`config.mk`:
```
export PLATFORM = ihp-sg13g2
export DESIGN_NAME = knight_rider_decoder
export DESIGN_NICKNAME = d
export VERILOG_FILES = /design/src/rtl/knight_rider_pkg.sv /design/src/rtl/kr_onehot_enc.sv /design/src/rtl/knight_rider_decoder.sv
export SDC_FILE = /design/constraint.sdc
export NUM_CORES = 1
export LEC_CHECK = 0
export ABC_AREA = 1
export BUFFER_PORTS_ARGS = -buffer_cell sg13g2_buf_2
export CAP_MARGIN = 20
export CORE_UTILIZATION = 41
export CTS_CLUSTER_DIAMETER = 200
export DETAILED_ROUTE_END_ITERATION = 10
export GPL_ROUTABILITY_DRIVEN = 0
export HOLD_SLACK_MARGIN = 0.03
export PLACE_DENSITY = 0.71
export SLEW_MARGIN = 10
export SYNTH_ARGS = -nofsm -noshare
export SYNTH_HDL_FRONTEND = slang
export SYNTH_HIERARCHICAL = 1
export SYNTH_SLANG_ARGS = --single-unit
export TNS_END_PERCENT = 50
```
`constraint.sdc`:
```
create_clock -name clk_i -period 1.5 [get_ports clk_i]
set_input_delay 0.075 -clock clk_i [delete_from_list [all_inputs] [get_ports clk_i]]
set_output_delay 0.075 -clock clk_i [all_outputs]
set_load 0.02 [all_outputs]
```
`src/rtl/knight_rider_pkg.sv`:
```
// ============================================================================
// Module   : knight_rider_pkg
// Brief    : Shared constants, FSM state type and ring-index-to-LED fold.
// Revision : 1.0 - initial release
// ============================================================================
`timescale 1ns/1ps
`default_nettype none

package knight_rider_pkg;

   localparam int N_LED  = 8;
   localparam int N_RING = 2*N_LED - 2;

   typedef enum logic [1:0] {
      SEARCH = 2'd0,
      VERIFY = 2'd1,
      LOCKED = 2'd2
   } state_t;

   // Up-sweep indices map straight through; the down-sweep mirrors back.
   function automatic int fold_idx(input int idx, input int n_led);
      return (idx < n_led) ? idx : (2*n_led - 2 - idx);
   endfunction

endpackage

`default_nettype wire

```
`src/rtl/kr_onehot_enc.sv`:
```
// ============================================================================
// Module   : kr_onehot_enc
// Brief    : One-hot to binary index encoder with exact-one-hot valid flag.
// Revision : 1.0 - initial release
// ============================================================================
`timescale 1ns/1ps
`default_nettype none

module kr_onehot_enc #(
   parameter int N = 14,
   parameter int W = $clog2(N)
) (
   input  logic [N-1:0] i_vec,
   output logic [W-1:0] o_idx,
   output logic         o_valid
);

   // OR-reduction of set positions; only meaningful when o_valid is high.
   always_comb begin
      o_idx = '0;
      for (int k = 0; k < N; k++) begin
         if (i_vec[k]) o_idx = o_idx | W'(k);
      end
   end

   assign o_valid = $onehot(i_vec);

endmodule

`default_nettype wire

```
`src/rtl/knight_rider_decoder.sv`:
```
// ============================================================================
// Module   : knight_rider_decoder
// Brief    : Locks onto the 14-stage one-hot ring and folds it to the 8-LED
//            bounce pattern; error counter present when KNIGHT_RIDER_ERR_CNT_EN
//            is defined, otherwise err_cnt_o is tied to zero.
// Revision : 1.0 - initial release
// ============================================================================
`timescale 1ns/1ps
`default_nettype none

module knight_rider_decoder #(
   parameter int N_LED    = knight_rider_pkg::N_LED,
   parameter int LOCK_CNT = 2,
   parameter int CNT_W    = 8
) (
   input  logic                     clk_i,
   input  logic                     sys_rst_i,
   input  logic                     enable_i,
   input  logic [2*N_LED-3:0]       counter_i,
   output logic [N_LED-1:0]         led_o,
   output logic [$clog2(N_LED)-1:0] pos_o,
   output logic                     dir_o,
   output logic                     locked_o,
   output logic                     err_o,
   output logic [CNT_W-1:0]         err_cnt_o
);
   import knight_rider_pkg::*;

   localparam int C_RING_LEN = 2*N_LED - 2;
   localparam int C_IDX_W    = $clog2(C_RING_LEN);
   localparam int C_POS_W    = $clog2(N_LED);
   localparam int C_RUN_W    = $clog2(LOCK_CNT + 1);

   state_t               r_state, w_state_nxt;
   logic [C_IDX_W-1:0]   r_exp_idx, w_exp_idx_nxt;
   logic [C_RUN_W-1:0]   r_run, w_run_nxt;
   logic [N_LED-1:0]     r_led, w_led_nxt;
   logic [C_POS_W-1:0]   r_pos, w_pos_nxt;
   logic                 r_dir, w_dir_nxt;
   logic                 r_err, w_err_nxt;

   logic [C_IDX_W-1:0]   w_idx, w_idx_inc;
   logic                 w_valid, w_match;
   logic [C_POS_W-1:0]   w_smp_pos;
   logic [N_LED-1:0]     w_smp_led;
   logic                 w_smp_dir;
   logic [C_RUN_W-1:0]   w_run_inc;

   kr_onehot_enc #(
      .N (C_RING_LEN),
      .W (C_IDX_W)
   ) u_enc (
      .i_vec   (counter_i),
      .o_idx   (w_idx),
      .o_valid (w_valid)
   );

   assign w_idx_inc = (w_idx == C_IDX_W'(C_RING_LEN - 1)) ? '0 : w_idx + C_IDX_W'(1);
   assign w_match   = w_valid && (w_idx == r_exp_idx);
   assign w_smp_pos = C_POS_W'(fold_idx(int'(w_idx), N_LED));
   assign w_smp_led = {{(N_LED-1){1'b0}}, 1'b1} << w_smp_pos;
   assign w_smp_dir = (w_idx >= C_IDX_W'(N_LED));
   assign w_run_inc = r_run + C_RUN_W'(1);

   always_comb begin
      w_state_nxt   = r_state;
      w_exp_idx_nxt = r_exp_idx;
      w_run_nxt     = r_run;
      w_led_nxt     = r_led;
      w_pos_nxt     = r_pos;
      w_dir_nxt     = r_dir;
      w_err_nxt     = 1'b0;
      if (enable_i) begin
         case (r_state)
            SEARCH: begin
               if (w_valid) begin
                  w_exp_idx_nxt = w_idx_inc;
                  w_run_nxt     = '0;
                  w_state_nxt   = VERIFY;
               end
            end
            VERIFY: begin
               if (w_match) begin
                  w_exp_idx_nxt = w_idx_inc;
                  w_run_nxt     = w_run_inc;
                  if (w_run_inc == C_RUN_W'(LOCK_CNT)) begin
                     w_state_nxt = LOCKED;
                     w_led_nxt   = w_smp_led;
                     w_pos_nxt   = w_smp_pos;
                     w_dir_nxt   = w_smp_dir;
                  end
               end else begin
                  w_state_nxt = SEARCH;
               end
            end
            LOCKED: begin
               if (w_match) begin
                  w_exp_idx_nxt = w_idx_inc;
                  w_led_nxt     = w_smp_led;
                  w_pos_nxt     = w_smp_pos;
                  w_dir_nxt     = w_smp_dir;
               end else begin
                  // The breaking sample is discarded, not used as a new seed.
                  w_err_nxt   = 1'b1;
                  w_state_nxt = SEARCH;
                  w_run_nxt   = '0;
                  w_led_nxt   = '0;
                  w_pos_nxt   = '0;
                  w_dir_nxt   = 1'b0;
               end
            end
            default: w_state_nxt = SEARCH;
         endcase
      end
   end

   always_ff @(posedge clk_i or posedge sys_rst_i) begin
      if (sys_rst_i) begin
         r_state   <= SEARCH;
         r_exp_idx <= '0;
         r_run     <= '0;
         r_led     <= '0;
         r_pos     <= '0;
         r_dir     <= 1'b0;
         r_err     <= 1'b0;
      end else begin
         r_state   <= w_state_nxt;
         r_exp_idx <= w_exp_idx_nxt;
         r_run     <= w_run_nxt;
         r_led     <= w_led_nxt;
         r_pos     <= w_pos_nxt;
         r_dir     <= w_dir_nxt;
         r_err     <= w_err_nxt;
      end
   end

`ifdef KNIGHT_RIDER_ERR_CNT_EN
   logic [CNT_W-1:0] r_err_cnt;

   always_ff @(posedge clk_i or posedge sys_rst_i) begin
      if (sys_rst_i) begin
         r_err_cnt <= '0;
      end else if (w_err_nxt && (r_err_cnt != {CNT_W{1'b1}})) begin
         r_err_cnt <= r_err_cnt + CNT_W'(1);
      end
   end

   assign err_cnt_o = r_err_cnt;
`else
   assign err_cnt_o = {CNT_W{1'b0}};
`endif

   assign led_o    = r_led;
   assign pos_o    = r_pos;
   assign dir_o    = r_dir;
   assign locked_o = (r_state == LOCKED);
   assign err_o    = r_err;

endmodule

`default_nettype wire

```
# [Word level (Yosys, flattened, before mapping)]
# Index checks and enable logic that the tools add are counted.
[totals] register_bits=21 word_cells=89
[op_classes] add_sub_neg=16 n_lt_le_gt_ge=2 n_eq_ne=12 shift=1 mux=41 reduce_logical=10
[ops] op="$mux W4" n=9
[ops] op="$add A4 B4 Y4" n=6
[ops] op="$mux W3" n=8
[ops] op="$mux W8" n=3
[ops] op="$mux W2" n=8
[ops] op="$pmux W8 S2" n=1
[ops] op="$add A1 B1 Y2" n=7
[ops] op="$pmux W2 S3" n=2
[ops] op="$reduce_and A4 Y1" n=3
[ops] op="$ne A2 B2 Y1 const B" n=4
[ops] op="$pmux W4 S2" n=1
[ops] op="$shl A1 B3 Y8 const A" n=1
[ops] op="$mux W1" n=7
[ops] op="$pmux W3 S2" n=1
[ops] op="$reduce_and A5 Y1" n=1
[ops] op="$add A4 B1 Y4 const B" n=1
[ops] op="$eq A2 B2 Y1 const B" n=2
[ops] op="$eq A4 B1 Y1 const B" n=1
[ops] op="$eq A4 B4 Y1" n=1
[ops] op="$eq A4 B4 Y1 const B" n=1
[ops] op="$ge A4 B4 Y1 const B" n=1
[ops] op="$lt A4 B4 Y1 const B" n=1
[ops] op="$reduce_bool A2 Y1" n=2
[ops] op="$ne A3 B3 Y1 const B" n=1
[ops] op="other kinds (9)" n=9

# [Depth between registers and ports, before layout]
# Gate-level depths: netlist of the first run.
[depth] ltp_word=19 ltp_mapped=26

# [Modules after synthesis]
# Netlist of the first run, hierarchy kept.
[by_module_without_submodules] mod="knight_rider_decoder" n_inst=1 cells_each=163 area_per_inst_um2=2182.7
[by_module_without_submodules] mod="kr_onehot_enc" n_inst=1 cells_each=65 area_per_inst_um2=577.0

# [Worst setup path after synthesis of the first run]
# Ideal clock, no wire load.
[synth_path] kind="in2reg" from="input counter_i[5]" to="register r_exp_idx[0]" setup_time_ns=0.119 arrival_time_ns=1.415 t_required_ns=1.381 setup_slack_ns=-0.034 cell_stages=21 cell_sequence="or2_1 nand2_1 nand2_2 nand2_2 nand3_1 nand2_1 nand2_2 nand2_1 nand2_2 a21oi_1 nand2_2 nor2b_2 o21ai_1 nor2_2 nand2_2 nand2_2 inv_4 nor2_2 nand2_2 nand2_1 nand2_1"
[synth_between] elab_cells_between_ends=25
[synth_lines] element="start: declaration" line="knight_rider_decoder.sv:19" rtl="input logic [2*N_LED-3:0] counter_i,"
[synth_lines] element="$add A1 B1 Y2 (not written as such) *" line="kr_onehot_enc.sv:26" rtl="assign o_valid = $onehot(i_vec);"
[synth_lines] element="$add A4 B4 Y4 (not written as such) * (3 in a row)" line="kr_onehot_enc.sv:26"
[synth_lines] element="$eq A4 B1 Y1 *" line="kr_onehot_enc.sv:26"
[synth_lines] element="net w_valid" line="knight_rider_decoder.sv:43" rtl="logic w_valid, w_match;"
[synth_lines] element="$logic_and A1 B1 Y1" line="knight_rider_decoder.sv:59" rtl="assign w_match = w_valid && (w_idx == r_exp_idx);"
[synth_lines] element="$ne A2 B1 Y1 (no source line)"
[synth_lines] element="$reduce_and A4 Y1 (no source line) *"
[synth_lines] element="end signal: assignment" line="knight_rider_decoder.sv:128" rtl="r_exp_idx <= w_exp_idx_nxt;"
[synth_lines] element="end: declaration" line="knight_rider_decoder.sv:35" rtl="logic [C_IDX_W-1:0] r_exp_idx, w_exp_idx_nxt;"
# Mark *: on every way through the listed nets, which the timed path passes. The rest lies on a longest branch. The select of a mux whose other input is x is not followed.
# A chain may end at the register's enable or synchronous reset.

# [Worst setup path after layout of the first run]
[layout_path] from="input counter_i[5]" to="register r_led[1] (netlist: led_o[1])"
[layout_between] elab_cells_between_ends=26
[layout_lines] element="$add A1 B1 Y2 (not written as such) *" line="kr_onehot_enc.sv:26"
[layout_lines] element="$add A4 B4 Y4 (not written as such) * (3 in a row)" line="kr_onehot_enc.sv:26"
[layout_lines] element="$eq A4 B1 Y1 *" line="kr_onehot_enc.sv:26"
[layout_lines] element="net w_valid" line="knight_rider_decoder.sv:43"
[layout_lines] element="$logic_and A1 B1 Y1 *" line="knight_rider_decoder.sv:59"
[layout_lines] element="$ne A2 B2 Y1 (no source line) / $mux W8 (equally long branches)"
[layout_lines] element="$reduce_and A4 Y1 (no source line) / $pmux W8 S2 (equally long branches)"
[layout_lines] element="end signal: assignment" line="knight_rider_decoder.sv:130" rtl="r_led <= w_led_nxt;"
[layout_lines] element="end: declaration" line="knight_rider_decoder.sv:37" rtl="logic [N_LED-1:0] r_led, w_led_nxt;"
# Marked as above.

==> results of run 1 <==
cells in the final DEF, fill, tap and decap left out, drive strengths merged, types with 3 or more instances in the layout:
master  Yosys  layout
nand4       3       3
a21oi       6       6
buf        10      85
tielo       1       8
nor2b       5       5
xnor2       3       3
o21ai      12      12
nor2       24      24
nand3      21      21
nor3        4       4
dfrbpq     21      21
nand2b      4       4
nand2      78      78
inv        29      32
state kept, by name, summed over array words and instances, names as in the netlist:
name / flops
r_run: 2
pos_o: 3
dir_o: 1
r_state: 2
r_exp_idx: 4
led_o: 8
err_o: 1
critical path, delay by kind of cell:
kind,cells,cell delay [ns]
simple gates,14,1.18
compound gates,3,0.25
buf+inv,2,0.19
worst min path at each step:
stage               startpoint        to  slack, ns  depth (start not counted)
CTS                   enable_i     err_o       0.09                          3
global route          enable_i     err_o       0.10                          3
global placement      pos_o[0]  pos_o[0]       0.28                          2
detailed placement    led_o[3]  led_o[3]       0.28                          2
floorplan             enable_i     err_o       0.20                          2
finish                enable_i     err_o       0.09                          3
power by group:
group / internal (uW) / switching, uW
Sequential: 832 / 30.6
Combinational: 134 / 189
Clock: 129 / 130
Total: 1090 / 349
area by class of cell:
cell class / count / share of cell area
Sequential cell: 21 / 0.284
Clock inverter: 3 / 0.00452
Timing Repair Buffer: 80 / 0.208
Clock buffer: 5 / 0.0201
Inverter: 29 / 0.0502
Multi-Input combinational cell: 167 / 0.417
Tie cell: 8 / 0.0161
kinds of logic (layout without fill, tap and decap cells):
group           Yosys count  count (layout)  synth area share
compound gates           20              20            0.0697
buf+inv                  39             117            0.0927
flops                    21              21             0.373
xor+xnor                  4               4            0.0210
simple gates            143             143             0.441
other cells               1               8           0.00263
Yosys cell counts, drive strengths merged:
cell type   n
nand2      78
inv        29
nor2       24
dfrbpq     21
nand3      21
o21ai      12
buf        10
a21oi       6
nor2b       5
nand2b      4
nor3        4
nand4       3
xnor2       3
a21o        1
a22oi       1
and2        1
and3        1
nand3b      1
or2         1
tielo       1
xor2        1
repair_timing:
action | 4_1_cts | 5_1_grt
pin swaps | 22 | 9
setup buffers | 7 | 3
endpoints found under the setup margin | 20 | 21
hold buffers | 0 | 0
resized for setup | 17 | 6
layer usage:
metal   vias up  GRT usage
Metal5        -          0
Metal4        0          0
Metal3       28     0.0865
Metal2      676      0.147
Metal1      883          -
through the flow:
step / setup TNS [ns] / hold slack [ns] / setup slack, ns / power [uW]
finish: -1.44 / 0.0916 / -0.115 / 1440
global route: -4.38 / 0.101 / -0.260 / 1520
CTS: -0.834 / 0.0880 / -0.0733 / 1430
detailed placement: -5.43 / 0.281 / -0.295 / 1160
global placement: -4.48 / 0.278 / -0.237 / 1150
floorplan: -0.158 / 0.196 / -0.0334 / 1070
==> impl_metrics.tcl, run 1 <==
set metrics [dict create \
    status "complete, but fails checks" \
    violations "setup timing" \
    critPathSlowestCell "nand2_2" \
    place_inst 295 \
    dp_hpwl_um 4340 \
    htreeDepth 2 \
    dieArea_um2 13700 \
    crit_end "led_o[1]" \
    fin_util 0.558 \
    clock_latency_ns 0.20 \
    multi_input_area_um2 1510 \
    wl_metal4_um 67 \
    rsz0062_at_grt "true" \
    ff2ff_setup_slack_ns 0.33 \
    num_vias 1587 \
    syn_area_um2 2760 \
    grt_pass1_vias 1634 \
    instances_no_fill 313 \
    drc 0 \
    period_share 1.08 \
    portBuffers 30 \
    place_area_um2 3310 \
    taps 0 \
    hp-class "input port to flip-flop" \
    max-vdd-ir-drop_mv 3.11 \
    synth-seq-cells 21 \
    metal3WireLength_um 2290 \
    yosysTopAreaCellShare 0.373 \
    timing.rr.end "led_o[1]" \
    critical_path_class "input port to flip-flop" \
    r2r_start "r_exp_idx[3]" \
    grt.overflow.total 0 \
    slowest_delay_ns 0.15 \
    synth_top_cell_by_area "dfrbpq_1" \
    finalHoldViolCount 0 \
    cp_max_fo 8 \
    seq_area_frac_synth 0.373 \
    grt_max_degree 9 \
    synth.distinct_cells 30 \
    startpoint "counter_i[5]" \
    avgSynthCellArea_um2 12.1 \
    seq_area_um2 1030 \
    fin_crit_ns 1.61 \
    track_usage 0.0564 \
    grt_pass1_wl_um 8960 \
    numCtsBuffers 5 \
    cts-root-buf "buf_4" \
    antenna_found_initial 0 \
    p_leak_uw 0.196 \
    final_design_area_no_fill_um2 3620 \
    rr_worst_depth 9 \
    arrival_ns 1.68 \
    maxClockFrequency_mhz 619 \
    num_rows 21 \
    start_util 0.426 \
    synthCells 228 \
    slew_headroom 0.920 \
    fillers 393 \
    ant_nets 0 \
    ctsLongestPathBuffers 2 \
    path_clk_slew_ns 0.04 \
    crit_path_end_kind "flip-flop" \
    p_per_area_nw_per_um2 399 \
    drive_gt1_frac 0.272 \
    dr.pass1.iters 5 \
    tightestPinTransition_ns 0.201 \
    fin_worst_skew_ns 0.00805 \
    antenna_cells 0 \
    layout_setup_ws_ns -0.115 \
    critPathRequiredTime_ns 1.56 \
    path_cells "buf_2 -> or2_1 -> nand2_1 -> nand2_2 -> nand2_2 -> nand2b_2 -> nand3_1 -> nand3_1 -> nand2_1 -> a21oi_1 -> nand2_2 -> nor2b_2 -> o21ai_1 -> nor2_2 -> nand3_1 -> nand2_1 -> nand2_2 -> buf_8 -> o21ai_1" \
    synth_area_leaders "dfrbpq_1, nand2_1, nand3_1" \
    worst_path_most_repeated_cell "nand2_2" \
    die_h_um 117 \
    vias_per_cell 5.07 \
    top_layer "Metal4" \
    max_cap_violations 0 \
    drv_fanout 0 \
    core_um2 6480 \
    drt-metal2-wl_um 3080 \
    wl_per_cell_um 17.4 \
    finalMaxSlewViolations 0 \
    design.portCount 39 \
    cts_tree "built" \
    final-setup-viol-count 18 \
    drt_iter0_drc 88 \
    fin_nets 329 \
    layout-area-overhead-vs-synth_pct 31.0 \
    drt_wl_total_um 5440 \
    cts.sinks 21 \
    yosysWarnings 4 \
    cp-start-kind "input port" \
    die_w_um 117 \
]
Power figures use the tool's default switching activity.
==> inputs of run 2 (changes only) <==
- PLACE_DENSITY: 0.71 -> 0.68
- clock period: 1.5 -> 1.7 ns (I/O delays scaled with it)
==> run 2 against run 1 <==
  * The run now ends clean
  * First-iteration DRC count shrank 24%
  * Combinational power decreased by 11%
  * Critical path depth up 1
  * Register-to-register slack improved by 0.22 ns
  * Cell area decreased by 2.5%
  * Non-clock buffer count fell by 13
  * Power is 12% lower
  * Global-route usage is 0.45 points lower
  * Clock-buffer cell count did not move
  * Wire length fell by 4.5%
  * Die area stayed put
  * Via count down 3.0%
  * Critical endpoint is now pos_o[1]
  * Largest power group unchanged
==> impl_metrics.tcl, run 2 (synthesized netlist as in run 1, its figures left out) <==
set metrics [dict create \
    critical_path_class "input port to flip-flop" \
    design.portCount 39 \
    clockPowerShare 0.174 \
    ctsLongestPathBuffers 2 \
    instances_no_fill 300 \
    p_leak_uw 0.198 \
    num_rows 21 \
    layout_common_cells "nand2_1, buf_1, buf_2, inv_1, nand2_2" \
    ant_nets 0 \
    hp-class "input port to flip-flop" \
    core_um2 6480 \
    rr_worst_depth 9 \
    slew_headroom 0.908 \
    metal3WireLength_um 2230 \
    holdPathStages 3 \
    drive_gt1_frac 0.267 \
    final_common_cell "nand2_1" \
    fin_nets 316 \
    crit_family "simple AND/OR/NAND/NOR gates" \
    fin_crit_ns 1.64 \
    path_buf_inv 5 \
    internal_power_uw 969 \
    fin_util 0.545 \
    max-vdd-ir-drop_mv 2.42 \
    grt_pass1_vias 1515 \
    finalHoldViolCount 0 \
    switchingPower_uw 300 \
    path_clk_slew_ns 0.04 \
    max_cap_violations 0 \
    path_cells "buf_2 -> or2_1 -> nand3_1 -> nand2_2 -> buf_1 -> buf_1 -> buf_1 -> o21ai_1 -> a21oi_1 -> nand2_1 -> a21oi_2 -> nand2_2 -> nor2b_2 -> o21ai_1 -> nor2_2 -> nand3_1 -> nand2_1 -> nand2_2 -> buf_8 -> o21ai_1" \
    taps 0 \
    grt_max_degree 9 \
    drv_fanout 0 \
    drt_iter0_drc 67 \
    drc 0 \
    layout_setup_ws_ns 0.0598 \
    layout-area-overhead-vs-synth_pct 27.8 \
    rsz0062_at_grt "true" \
    seq_area_um2 1030 \
    swShare 0.236 \
    start_util 0.426 \
    track_usage 0.0519 \
    fillers 403 \
    grt.overflow.total 0 \
    final-setup-viol-count 0 \
    slowest_delay_ns 0.14 \
    dp_hpwl_um 4210 \
    crit_path_end_kind "flip-flop" \
    cp_max_fo 6 \
    ff2ff_setup_slack_ns 0.55 \
    critPathSlowestCell "nand2_2" \
    largest_reg_flops 8 \
    holdWs_ns 0.105 \
    drt_wl_total_um 5190 \
    share_comb_of_total_power 0.227 \
    antenna_cells 0 \
    antenna_found_initial 0 \
    arrival_ns 1.70 \
    whs_endpoint "err_o" \
    status "completed" \
    finalMaxSlewViolations 0 \
    num_vias 1540 \
    cts-root-buf "buf_4" \
    period_share 0.965 \
    cts.sinks 21 \
    min_from "enable_i" \
    dr.pass1.iters 4 \
    dieArea_um2 13700 \
    critPathRequiredTime_ns 1.76 \
    place_inst 280 \
    wl_metal4_um 146 \
    die_w_um 117 \
    power_uw 1270 \
    multi_input_area_um2 1510 \
    htreeDepth 2 \
    r2r_start "r_exp_idx[1]" \
    wl_per_cell_um 17.3 \
    cts_tree "built" \
    drt-metal2-wl_um 2810 \
    maxClockFrequency_mhz 610 \
    clock_latency_ns 0.19 \
    portBuffers 30 \
    numCtsBuffers 5 \
    die_h_um 117 \
    p_per_area_nw_per_um2 360 \
    tightestPinTransition_ns 0.230 \
    vias_per_cell 5.13 \
    grt_pass1_wl_um 8230 \
    power_frac_seq 0.599 \
    fin_worst_skew_ns 0.00278 \
    cp-start-kind "input port" \
    timing.rr.end "pos_o[1]" \
    post-place-ws_ns -0.118 \
]
run 2: through the flow:
stage / setup TNS, ns / cell area (um2)
4_1_cts: 0 / 3280
2_1_floorplan: 0 / 2810
3_3_place_gp: -0.762 / 3190
6_report: 0 / 3530
5_1_grt: -2.45 / 3530
3_5_place_dp: -1.57 / 3190
run 2: final cells by class:
type / count / share of cell area
clock buffer: 5 / 0.0206
multi-input combinational: 167 / 0.427
timing repair buffer: 67 / 0.186
inverter: 29 / 0.0535
clock inverter: 3 / 0.00463
tie: 8 / 0.0165
sequential: 21 / 0.292
run 2: routing by layer:
metal   GRT usage  part of all wire
Metal5          0                 0
Metal4          0             0.028
Metal3     0.0832              0.43
Metal2      0.130              0.54
run 2: how the worst max path moves through the flow:
stage	startpoint	depth (start not counted)	end	slack, ns
2_1_floorplan	counter_i[5]	21	r_exp_idx[0]	0.16
3_3_place_gp	counter_i[7]	19	pos_o[1]	-0.06
3_5_place_dp	counter_i[1]	22	pos_o[1]	-0.12
4_1_cts	counter_i[1]	22	pos_o[1]	0.09
5_1_grt	counter_i[5]	20	led_o[2]	-0.16
6_report	counter_i[5]	20	pos_o[1]	0.06
run 2: what timing repair did:
action / CTS / global route
hold buffers: 0 / 0
setup buffers: 0 / 12
gates resized for setup: 0 / 22
setup endpoints to repair: 0 / 20
hold endpoints to repair: 0 / 0
run 2: power by group through the flow:
| stage | Clock, uW | Sequential [uW] | Combinational (uW) |
|---|---|---|---|
| finish | 220 | 760 | 289 |
| global route | 248 | 766 | 326 |
| CTS | 229 | 761 | 253 |
| floorplan | 0 | 765 | 183 |
| global placement | 0 | 768 | 247 |
| detailed placement | 0 | 768 | 253 |
run 2: worst register-to-register path, stage by stage (launching register included):
cell and delay [ns]:
dfrbpq_1 0.21, inv_2 0.04, nand2_1 0.03, nand3_1 0.10
nor2b_2 0.10, nand3_1 0.12, nand2_1 0.06, nand2_2 0.14
buf_8 0.13, o21ai_1 0.08
==> inputs of run 3 (changes only) <==
- ABC_AREA: 1 -> unset
- PLACE_DENSITY: 0.68 -> 0.69
==> run 3 against run 2 <==
  * Clock-buffer cell count unchanged
  * Critical endpoint is now dir_o
  * Via count shrank 17%
  * Largest power group unchanged
  * Highest routed layer unchanged
  * Critical path type unchanged
  * Largest cell class unchanged
  * Flip-flop and latch count did not move
==> impl_metrics.tcl, run 3 <==
set metrics [dict create \
    status "completed" \
    arrival_ns 1.58 \
    wl_per_cell_um 21.2 \
    synthCells 182 \
    grt_max_degree 9 \
    slowest_delay_ns 0.22 \
    cts.sinks 21 \
    maxClockFrequency_mhz 658 \
    antenna_cells 0 \
    layout-area-overhead-vs-synth_pct 14.0 \
    design.portCount 39 \
    critPathSlowestCell "a21o_1" \
    synth_comb_area_leader "simple AND/OR/NAND/NOR gates" \
    max-vdd-ir-drop_mv 1.32 \
    layout_common_cells "buf_2, nand2_1, o21ai_1, dfrbpq_1, buf_1" \
    fin_crit_ns 1.52 \
    cts_tree "built" \
    switchingPower_uw 169 \
    ant_nets 0 \
    crit_family "compound AO/OA/AOI/OAI gates" \
    synth-seq-cells 21 \
    clockPowerShare 0.233 \
    critPathRequiredTime_ns 1.76 \
    taps 0 \
    post-place-ws_ns -0.0184 \
    finalMaxSlewViolations 0 \
    crit_path_end_kind "flip-flop" \
    synth.area.mux_share 0.0482 \
    track_usage 0.0528 \
    max_cap_violations 0 \
    internal_power_uw 816 \
    share_comb_of_total_power 0.090 \
    cts-resized-gates 0 \
    synth_flop_cell "dfrbpq_1" \
    finalHoldViolCount 0 \
    cts_hold_buf 0 \
    dp_hpwl_um 3860 \
    num_vias 1284 \
    drv_fanout 0 \
    synth.distinct_cells 32 \
    fillers 363 \
    die_h_um 115 \
    place_area_um2 2920 \
    numCtsBuffers 5 \
    yosysWarnings 4 \
    final-setup-viol-count 0 \
    slew_headroom 0.908 \
    yosys.area_share.xor_xnor 0.0826 \
    core_um2 6020 \
    synth-compound-area-share 0.156 \
    avgSynthCellArea_um2 14.5 \
    portBuffers 30 \
    yosysTopAreaCellShare 0.390 \
    layout_setup_ws_ns 0.181 \
    grt_pass1_vias 1348 \
    cts-root-buf "buf_4" \
    yosysMostFrequentCell "nand2_1" \
    htreeDepth 2 \
    synthSimpleGateAreaFrac 0.246 \
    path_cells "buf_2 -> xnor2_1 -> xnor2_1 -> nor4_1 -> o21ai_1 -> a221oi_1 -> inv_1 -> nor3_1 -> a22oi_1 -> a21o_1 -> o21ai_1" \
    synthTopCellsByCount "nand2_1, o21ai_1, dfrbpq_1" \
    critical_path_class "input port to flip-flop" \
    hp-class "input port to flip-flop" \
    vias_per_cell 5.68 \
    seq_area_frac_synth 0.390 \
    grt_pass1_wl_um 7860 \
    antenna_found_initial 0 \
    dieArea_um2 13300 \
    swShare 0.172 \
    num_rows 20 \
    fin_nets 242 \
    synth_area_leaders "dfrbpq_1, o21ai_1, nand2_1" \
    p_per_area_nw_per_um2 328 \
    post-cts-setup-buffer-count 0 \
    p_leak_uw 0.201 \
    grt.overflow.total 0 \
    largest_reg_flops 8 \
    synth_top_cell_by_area "dfrbpq_1" \
    ctsLongestPathBuffers 2 \
    final_common_cell "buf_2" \
    drt_iter0_drc 74 \
    drc 0 \
    tightestPinTransition_ns 0.230 \
    syn_area_um2 2640 \
    path_buf_inv 2 \
    drt_wl_total_um 4790 \
    cp-start-kind "input port" \
    rsz0062_at_grt "false" \
    cp_max_fo 6 \
    start_util 0.438 \
    setup_tns_ns 0 \
    power_uw 986 \
    drive_gt1_frac 0.168 \
    period_share 0.894 \
    path_clk_slew_ns 0.04 \
    clock_latency_ns 0.19 \
    fin_worst_skew_ns 0.00613 \
    die_w_um 115 \
    final_design_area_no_fill_um2 3000 \
    dr.pass1.iters 4 \
    power_frac_seq 0.677 \
]
==> run 3: stage by stage <==
step	hold slack, ns	utilization	cells
2_1_floorplan	0.175	-	189
3_3_place_gp	0.272	0.484	218
3_5_place_dp	0.276	0.484	218
4_1_cts	0.101	0.499	226
5_1_grt	0.0984	0.499	226
6_report	0.106	0.499	226
==> run 3: kinds of logic (layout without fill, tap and decap cells) <==
kind of cell    Yosys count  count (layout)
compound gates           40              40
xor+xnor                 15              15
buf+inv                  24              61
flops                    21              21
mux                       7               7
other cells               1               8
simple gates             74              74
==> run 3: area by class of cell <==
class / instances / area, um2 / share of cell area
multi-input cells: 136 / 1400 / 0.467
clock buffers: 5 / 72.6 / 0.0242
tie cells: 8 / 58.1 / 0.0193
flip-flops and latches: 21 / 1030 / 0.342
clock inverters: 3 / 16.3 / 0.00543
inverters: 8 / 43.5 / 0.0145
repair buffers: 45 / 381 / 0.127
==> run 3: path summary, 6_finish.rpt <==
kind,slack [ns],from,endpoint,cells past startpoint
worst max-delay path,0.18,counter_i[11],dir_o,11
worst min-delay path,0.11,enable_i,err_o,2
worst max register to register,0.55,r_exp_idx[0],dir_o,5
worst min register to register,0.28,led_o[5],led_o[5],2
max in group asynchronous,1.16,sys_rst_i,dir_o,3
min in group asynchronous,0.24,sys_rst_i,r_exp_idx[3],2
==> run 3: layer usage <==
metal | routed length, um | track usage | up-vias
Metal1 | - | - | 710
Metal2 | 2650 | 0.135 | 559
Metal3 | 2020 | 0.0826 | 15
Metal4 | 117 | 0 | 0
Metal5 | 0 | 0 | -
==> run 3: worst register-to-register path, delay by kind of cell (launching register included) <==
family | cells | stage delay (ns)
AO/OA/AOI/OAI | 3 | 0.48
XOR/XNOR | 1 | 0.11
flip-flops | 1 | 0.20
AND/OR/NAND/NOR | 1 | 0.23
==> run 3: power groups by stage <==
stage,Sequential (uW),Combinational (uW),Clock (uW)
CTS,667,88.0,233
detailed placement,676,87.6,0
global route,666,98.9,257
finish,667,89.0,229
floorplan,676,59.7,0
global placement,676,86.9,0
